[src/rtl/reg_move_seq.sv]
// Register-move sequencer: accepts one command at a time and drives the
// register file strobe sequence for NOP/MOV/LDI/INC/DEC/SWAP/MOVU/RD.
module reg_move_seq (
  input  logic        clk,
  input  logic        rst,
  input  logic        cmd_valid,
  output logic        cmd_ready,
  input  logic [2:0]  cmd_op,
  input  logic [5:0]  cmd_src,
  input  logic [5:0]  cmd_dst,
  input  logic [15:0] cmd_imm,
  input  logic [15:0] rf_dout,
  output logic [15:0] rf_din,
  output logic [5:0]  rf_id,
  output logic        rf_read,
  output logic        rf_readu,
  output logic        rf_write,
  output logic        rf_writeu,
  output logic        rf_inc,
  output logic        rf_dec,
  output logic        done,
  output logic [15:0] result
);

  localparam logic [2:0] OP_NOP  = 3'b000;
  localparam logic [2:0] OP_MOV  = 3'b001;
  localparam logic [2:0] OP_LDI  = 3'b010;
  localparam logic [2:0] OP_INC  = 3'b011;
  localparam logic [2:0] OP_DEC  = 3'b100;
  localparam logic [2:0] OP_SWAP = 3'b101;
  localparam logic [2:0] OP_MOVU = 3'b110;
  localparam logic [2:0] OP_RD   = 3'b111;

  typedef enum logic [2:0] {
    IDLE, RD1, RD2, WR1, WR2, STEP, DONE
  } state_t;

  state_t      state, state_nxt;
  logic [2:0]  op;
  logic [5:0]  src, dst;
  logic [15:0] imm, temp_a, temp_b;

  // Strobes are decoded from state only, so reset clears them immediately.
  always_comb begin
    state_nxt = state;
    rf_id     = '0;
    rf_din    = '0;
    rf_read   = 1'b0;
    rf_readu  = 1'b0;
    rf_write  = 1'b0;
    rf_writeu = 1'b0;
    rf_inc    = 1'b0;
    rf_dec    = 1'b0;
    case (state)
      IDLE: begin
        if (cmd_valid) begin
          case (cmd_op)
            OP_NOP:                          state_nxt = DONE;
            OP_MOV, OP_MOVU, OP_RD, OP_SWAP: state_nxt = RD1;
            OP_LDI:                          state_nxt = WR1;
            default:                         state_nxt = STEP;
          endcase
        end
      end
      RD1: begin
        rf_id = src;
        if (op == OP_MOVU) rf_readu = 1'b1;
        else               rf_read  = 1'b1;
        if (op == OP_RD)        state_nxt = DONE;
        else if (op == OP_SWAP) state_nxt = RD2;
        else                    state_nxt = WR1;
      end
      RD2: begin
        rf_id     = dst;
        rf_read   = 1'b1;
        state_nxt = WR1;
      end
      WR1: begin
        rf_id  = dst;
        rf_din = (op == OP_LDI) ? imm : temp_a;
        if (op == OP_MOVU) rf_writeu = 1'b1;
        else               rf_write  = 1'b1;
        state_nxt = (op == OP_SWAP) ? WR2 : DONE;
      end
      WR2: begin
        rf_id     = src;
        rf_din    = temp_b;
        rf_write  = 1'b1;
        state_nxt = DONE;
      end
      STEP: begin
        rf_id = dst;
        if (op == OP_INC) rf_inc = 1'b1;
        else              rf_dec = 1'b1;
        state_nxt = DONE;
      end
      default: state_nxt = IDLE;
    endcase
  end

  assign cmd_ready = (state == IDLE);
  assign done      = (state == DONE);

  always_ff @(posedge clk or posedge rst) begin
    if (rst) begin
      state  <= IDLE;
      op     <= OP_NOP;
      src    <= '0;
      dst    <= '0;
      imm    <= '0;
      temp_a <= '0;
      temp_b <= '0;
      result <= '0;
    end else begin
      state <= state_nxt;
      if (state == IDLE && cmd_valid) begin
        op  <= cmd_op;
        src <= cmd_src;
        dst <= cmd_dst;
        imm <= cmd_imm;
      end
      if (state == RD1) temp_a <= rf_dout;
      if (state == RD2) temp_b <= rf_dout;
      // RD finishes straight from RD1, so its result bypasses temp_a.
      if (state == RD1 && op == OP_RD) result <= rf_dout;
      if (state == WR1 && state_nxt == DONE) result <= (op == OP_LDI) ? imm : temp_a;
      if (state == WR2) result <= temp_a;
    end
  end

endmodule

[config.mk]
export PLATFORM = asap7
export DESIGN_NAME = reg_move_seq
export DESIGN_NICKNAME = d
export VERILOG_FILES = /design/src/rtl/reg_move_seq.sv
export SDC_FILE = /design/constraint.sdc
export NUM_CORES = 1
export LEC_CHECK = 0
export BUFFER_PORTS_ARGS = -buffer_cell BUFx4_ASAP7_75t_R
export CORE_ASPECT_RATIO = 0.5
export CORE_MARGIN = 0.5
export CORE_UTILIZATION = 45
export CORNER = BC
export DETAILED_ROUTE_END_ITERATION = 16
export PLACE_DENSITY = 0.68
export RECOVER_POWER = 50
export SYNTH_ARGS = -nofsm -noshare
export SYNTH_HDL_FRONTEND = slang
export SYNTH_SLANG_ARGS = --single-unit
[constraint.sdc]
# times in ps, capacitances in fF
create_clock -name clk -period 350 [get_ports clk]
set_input_delay 52.5 -clock clk [delete_from_list [all_inputs] [get_ports clk]]
set_output_delay 52.5 -clock clk [all_outputs]
set_load 1 [all_outputs]
==> results.sh, run 1 <==
export IMPL_p_leak_nw=38.3
export IMPL_cts_root_buf="BUFx4"
export IMPL_slew_violations=0
export IMPL_netSwitchingPower_uw=883
export IMPL_clock_latency_ps=47
export IMPL_dpl_instance_area_um2=78.1
export IMPL_postCtsSetupBuffers=0
export IMPL_drtIter0Drc=122
export IMPL_outcome="finished clean"
export IMPL_clock_power_share_pct=11.1
export IMPL_vias=4761
export IMPL_hold_violations=0
export IMPL_area_growth_pct=22.5
export IMPL_setup_viol=0
export IMPL_final_util_pct=56.3
export IMPL_start_util_pct=46.0
export IMPL_fmax_mhz=3020
export IMPL_cts_resized=0
export IMPL_dieHeight_um=9.52
export IMPL_fp_dieArea_um2=172
export IMPL_p_per_area_nw_per_um2=29000
export IMPL_dieWidth_um=18.0
export IMPL_syn_area_um2=65.3
export IMPL_maxCapViolCount=0
export IMPL_num_antenna_cells=0
export IMPL_drc=0
export IMPL_grt_first_pass_wirelength_um=2160
export IMPL_overflow=0
export IMPL_first_global_vias=4220
export IMPL_cts_tree="built"
export IMPL_core_um2=142
export IMPL_busiest_layer="M2"
export IMPL_layout_drive_gt1_share_pct=34.8
export IMPL_r2r_end="result[14]"
export IMPL_hold_start="cmd_dst[1]"
export IMPL_postSynthAreaPerCell_um2=0.149
export IMPL_fill_cells=761
export IMPL_tns_ps=0
export IMPL_synthArstFlopShare_pct=100
export IMPL_rsz0062_at_grt="false"
export IMPL_finalNetCount=651
export IMPL_finalWirelength_um=1370
export IMPL_ir_worst_vdd_mv=8.18
export IMPL_cp_data_required_time_ps=298
export IMPL_place_gp_congestion=0.575
export IMPL_ios=96
export IMPL_yosysWarnings=1
export IMPL_p_comb_share_pct=54.7
export IMPL_worstRegToRegCells=5
export IMPL_syn_inst=439
export IMPL_p_int_mw=1.43
export IMPL_path_class="reg -> out"
export IMPL_grt_max_degree=41
export IMPL_r2r_start="state[2]"
export IMPL_grt_use_m3_pct=18.2
export IMPL_sw_frac_of_total_pct=38.1
export IMPL_final_antenna_net_count=0
export IMPL_ys_seq_area_share_pct=47.6
export IMPL_grtUsageTotal_pct=10.2
export IMPL_slew_headroom_pct=20.2
export IMPL_clk_pin_slew_ps=19
export IMPL_postCtsHoldBufs=0
export IMPL_final_cell_area_um2=80.0
export IMPL_wl_per_cell_um=2.06
export IMPL_ff2ff_setup_slack_ps=81
export IMPL_clock_path_buffers=2
export IMPL_cts_made_buffers=9
export IMPL_synth_ff_type="DFFASRHQNx1"
export IMPL_hold_path_class="in -> reg"
export IMPL_arrival_ps=279
export IMPL_core_rowCount=31
export IMPL_worstSetupStartpointType="register"
export IMPL_end_kind="primary output"
export IMPL_path_max_fanout=16
export IMPL_vias_per_cell=7.13
export IMPL_ys_types=28
export IMPL_fin_skew_ps=2.41
export IMPL_worst_pin_slew_ps=255
export IMPL_h_tree_depth=3
export IMPL_firstDrtPassIters=3
export IMPL_grtUsagem4_pct=3.90
export IMPL_portBuffers=95
export IMPL_seqPwrFrac_pct=34.2
export IMPL_holdPathEnd="dst[1]"
export IMPL_ys_ff_latch=82
export IMPL_period_share_pct=94.7
export IMPL_min_delay_path_depth=2
export IMPL_cts_sinks=82
export IMPL_dp_hpwl_um=980
export IMPL_final_min_clock_period_ps=331
export IMPL_grt_use_m2_pct=25.9
[synthesized netlist by cell type, types with 2 or more instances]
library cell	n	share of area, %
AO22x1	6	1.2
AOI21x1	3	0.54
OAI21x1	2	0.36
OR3x1	9	1.2
AND2x2	5	0.67
OAI22x1	38	8.5
AND4x1	16	2.5
INVx4	2	0.27
AND3x1	3	0.40
BUFx2	21	2.3
OR2x2	3	0.40
NAND2x1	64	8.6
NOR2x1	4	0.54
BUFx3	5	0.67
BUFx6f	8	1.8
INVx1	44	2.9
AO22x2	10	2.2
OA21x2	66	10
AO21x1	40	5.4
DFFASRHQNx1	82	48
[cells by family (layout without fill, tap and decap cells)]
family                 count (synthesis)  after routing  share of synthesized area (%)
buffers and inverters                 81            167                           8.19
DFF                                   82             82                           47.6
and+or+nand+nor                      109            109                           15.4
AOI/OAI and AO/OA                    166            166                           28.8
other                                  1             82                         0.0670
[critical path, cell delays in order (launching register included)]
cell and delay, ps:
DFFASRHQNx1 68, INVx4 16, OR3x1 72, BUFx3 37, OAI22x1 11, BUFx4 20
[state kept, by name, summed over array words and instances (netlist names)]
| signal | cells |
|---|---|
| state | 3 |
| op | 3 |
| result | 16 |
| imm | 16 |
| temp_a | 16 |
| dst | 6 |
| src | 6 |
| temp_b | 16 |
[power groups by stage]
stage / Clock, mW / Sequential (mW) / Combinational (mW)
after floorplan: 0 / 0.777 / 1.03
after global placement: 0 / 0.801 / 1.26
after global routing: 0.268 / 0.804 / 1.32
final: 0.256 / 0.793 / 1.27
after detailed placement: 0 / 0.803 / 1.27
after CTS: 0.258 / 0.793 / 1.27
[metrics by stage]
step / setup slack [ps] / hold slack, ps / cells / total power [mW]
5_1_grt: 11.3 / 17.7 / 668 / 2.39
3_3_place_gp: 74.9 / 38.6 / 652 / 2.06
4_1_cts: 20.3 / 20.6 / 668 / 2.32
2_1_floorplan: 145 / 37.3 / 520 / 1.81
3_5_place_dp: 73.4 / 38.8 / 652 / 2.07
6_report: 18.6 / 21.5 / 668 / 2.32
[layout by cell type (no fill, tap or decap), types with 2 or more instances in the layout]
master,n
AO22x1,6
AO21x1,40
AND3x1,3
INVx4,2
AND2x2,5
BUFx2,4
NAND2x1,64
AND4x1,16
OA21x2,66
BUFx3,6
DFFASRHQNx1,82
BUFx12,2
NOR2x1,4
TIEHIx1,82
BUFx8,2
AO22x2,10
OR2x2,3
INVx1,44
BUFx4,104
OAI22x1,38
OR3x1,9
OAI21x1,2
AOI21x1,3
[per-layer routing]
metal,wire length [µm],vias up
M1,-,1753
M2,553,2615
M3,609,332
M4,172,61
M5,38,0
M6,0,0
M7,0,-
[worst max path at each step]
stage                        start         end  slack [ps]  depth (start not counted)
final                     state[2]  rf_din[10]          19                          5
after global routing      state[1]  rf_din[14]          11                          5
after CTS                 state[2]  rf_din[10]          20                          5
after detailed placement  state[2]  rf_din[10]          73                          5
after global placement    state[2]   rf_din[6]          75                          5
after floorplan              op[1]   rf_din[0]         145                          5
[final cells by class]
class	count	area, µm²	share of cell area (%)
clock inverter	2	0.175	0.219
clock buffer	14	1.81	2.26
inverter	46	2.10	2.63
multi-input combinational	275	28.8	36.0
timing repair buffer	105	10.6	13.2
tap	62	1.81	2.26
tie	82	3.59	4.48
sequential	82	31.1	38.9
(Power assumes the default switching activity.)
==> inputs of run 2 (changes only) <==
- ABC_AREA: unset -> 1
- PLACE_DENSITY: 0.68 -> 0.67
==> run 2 against run 1 <==
  * The run now ends with max-capacitance violations unresolved
  * Sequential power fell by 9.2%
  * Combinational power rose by 8%
  * Power rose by 0.82%
  * Critical path depth rose by 1
  * Clock skew rose by 0.74 ps
  * Critical path type unchanged
==> results.sh, run 2 <==
export IMPL_outcome="complete, but fails checks"
export IMPL_violations="max-capacitance violations"
export IMPL_synthArstFlopShare_pct=100
export IMPL_fin_skew_ps=3.14
export IMPL_path_max_fanout=16
export IMPL_wl_m3_um=738
export IMPL_portBuffers=95
export IMPL_synth_top_area_share_pct=42.2
export IMPL_setup_viol=0
export IMPL_seqPwrFrac_pct=30.8
export IMPL_start_util_pct=45.8
export IMPL_finalNetCount=774
export IMPL_tns_ps=0
export IMPL_postCtsSetupBuffers=0
export IMPL_r2r_start="state[0]"
export IMPL_path_cells="INVx1, NAND3x1, NOR2x1, NOR2x1, AO22x1, BUFx4"
export IMPL_cts_root_buf="BUFx4"
export IMPL_first_global_vias=4988
export IMPL_sw_frac_of_total_pct=43.8
export IMPL_synth_common_cells="INVx1, NOR2x1, DFFASRHQNx1"
export IMPL_cts_tree="built"
export IMPL_period_share_pct=96.1
export IMPL_hold_violations=0
export IMPL_grtUsageTotal_pct=10.3
export IMPL_grt_max_degree=49
export IMPL_final_cell_mix="BUFx4, INVx1, NOR2x1"
export IMPL_dieWidth_um=19.1
export IMPL_postSynthAreaPerCell_um2=0.132
export IMPL_maxCapViolCount=1
export IMPL_area_growth_pct=20.9
export IMPL_h_tree_depth=3
export IMPL_drc=0
export IMPL_p_comb_share_pct=58.5
export IMPL_regArea_um2=31.1
export IMPL_cpPeakStageDelay_ps=77
export IMPL_synth_top_area_cell="DFFASRHQNx1"
export IMPL_cts_sinks=82
export IMPL_hold_start="cmd_dst[3]"
export IMPL_firstDrtPassIters=3
export IMPL_arrival_ps=284
export IMPL_syn_area_um2=73.7
export IMPL_total_power_mw=2.34
export IMPL_ios=96
export IMPL_fill_cells=916
export IMPL_yosys_top_cells_area="DFFASRHQNx1, NOR2x1, OAI21x1"
export IMPL_p_int_mw=1.31
export IMPL_r2r_end="result[13]"
export IMPL_clk_pin_slew_ps=20
export IMPL_min_delay_path_depth=2
export IMPL_wl_m4_um=135
export IMPL_holdPathEnd="dst[3]"
export IMPL_synth_ff_type="DFFASRHQNx1"
export IMPL_p_per_area_nw_per_um2=26200
export IMPL_num_antenna_cells=0
export IMPL_path_class="reg -> out"
export IMPL_cts_resized=0
export IMPL_slew_headroom_pct=7.78
export IMPL_dieHeight_um=10.0
export IMPL_clock_power_share_pct=10.7
export IMPL_fp_dieArea_um2=192
export IMPL_ff2ff_setup_slack_ps=84
export IMPL_slowest_stage="NAND3x1"
export IMPL_ys_ff_latch=82
export IMPL_grt_first_pass_wirelength_um=2460
export IMPL_mostFrequentLayoutCell="BUFx4"
export IMPL_end_kind="primary output"
export IMPL_ys_types=28
export IMPL_worst_pin_slew_ps=295
export IMPL_layout_drive_gt1_share_pct=19.1
export IMPL_dp_hpwl_um=1110
export IMPL_fmax_mhz=2970
export IMPL_core_um2=161
export IMPL_final_antenna_net_count=0
export IMPL_postCtsHoldBufs=0
export IMPL_cp_data_required_time_ps=298
export IMPL_hold_path_class="in -> reg"
export IMPL_drtIter0Drc=108
export IMPL_topRoutingLayerUsed="M5"
export IMPL_finalWirelength_um=1550
export IMPL_drt_m2_wl_um=630
export IMPL_overflow=0
export IMPL_cts_made_buffers=9
export IMPL_slew_violations=0
export IMPL_ys_seq_area_share_pct=42.2
export IMPL_clock_latency_ps=48
export IMPL_syn_inst=558
export IMPL_wl_per_cell_um=1.95
export IMPL_ir_worst_vdd_mv=7.55
export IMPL_vias=5320
export IMPL_core_rowCount=33
export IMPL_vias_per_cell=6.69
export IMPL_yosysWarnings=1
export IMPL_clock_path_buffers=2
export IMPL_yosysMostFrequentCell="INVx1"
export IMPL_multi_input_area_um2=35.8
export IMPL_netSwitchingPower_mw=1.02
export IMPL_place_gp_congestion=0.545
export IMPL_cpMostUsedCell="NOR2x1"
export IMPL_p_leak_nw=42.9
export IMPL_final_min_clock_period_ps=337
export IMPL_rsz0062_at_grt="false"
export IMPL_worstRegToRegCells=8
export IMPL_worstSetupStartpointType="register"
-- run 2: how the worst max path moves through the flow --
stage | start | to | slack (ps) | cells past startpoint
6_report | op[1] | rf_din[5] | 13 | 6
5_1_grt | op[1] | rf_din[5] | 3 | 6
4_1_cts | op[1] | rf_din[5] | 14 | 6
3_5_place_dp | op[1] | rf_din[5] | 69 | 6
3_3_place_gp | op[1] | rf_din[5] | 73 | 6
2_1_floorplan | op[0] | rf_din[0] | 114 | 6
-- run 2: routing by layer --
metal / track usage (%) / vias to the layer above
M5: 2.30 / 0
M2: 25.8 / 2897
M1: - / 2032
M3: 19.9 / 309
M6: 0 / 0
M7: 0 / -
M4: 2.64 / 82
-- run 2: layout make-up --
type / instances / share of cell area (%)
tie cells: 82 / 4.03
repair buffers: 106 / 11.9
well taps: 66 / 2.16
clock buffers: 13 / 1.83
clock inverters: 3 / 0.262
flip-flops and latches: 82 / 34.9
inverters: 93 / 4.70
multi-input cells: 350 / 40.2
-- run 2: kinds of logic after synthesis --
group | count (synthesis) | share of synthesized area [%]
buf+inv | 125 | 9.14
compound gates | 160 | 23.3
simple gates | 190 | 25.3
other cells | 1 | 0.0594
flops | 82 | 42.2
-- run 2: power groups by stage --
stage               sequential [mW]  clock (mW)  combinational (mW)
global route                  0.730       0.262                1.44
global placement              0.730           0                1.36
CTS                           0.721       0.252                1.37
floorplan                     0.707           0                1.11
detailed placement            0.731           0                1.37
finish                        0.720       0.249                1.37
-- run 2: critical path: cells and delay by family, from the launching register on --
family                 cells  cell delay (ps)
AOI/OAI and AO/OA          1               18
buffers and inverters      2               43
DFF                        1               51
and+or+nand+nor            3              117
-- run 2: stage by stage --
step                hold WS, ps  std cells  util (%)  setup WS (ps)  area (µm²)
finish                     19.7        795      55.4           13.5        89.1
global route               17.1        795      55.4           3.00        89.1
CTS                        18.7        795      55.5           14.3        89.1
detailed placement         47.3        779      54.3           69.3        87.3
global placement           47.3        779      54.3           73.2        87.3
floorplan                  46.1        639         -            114        77.2
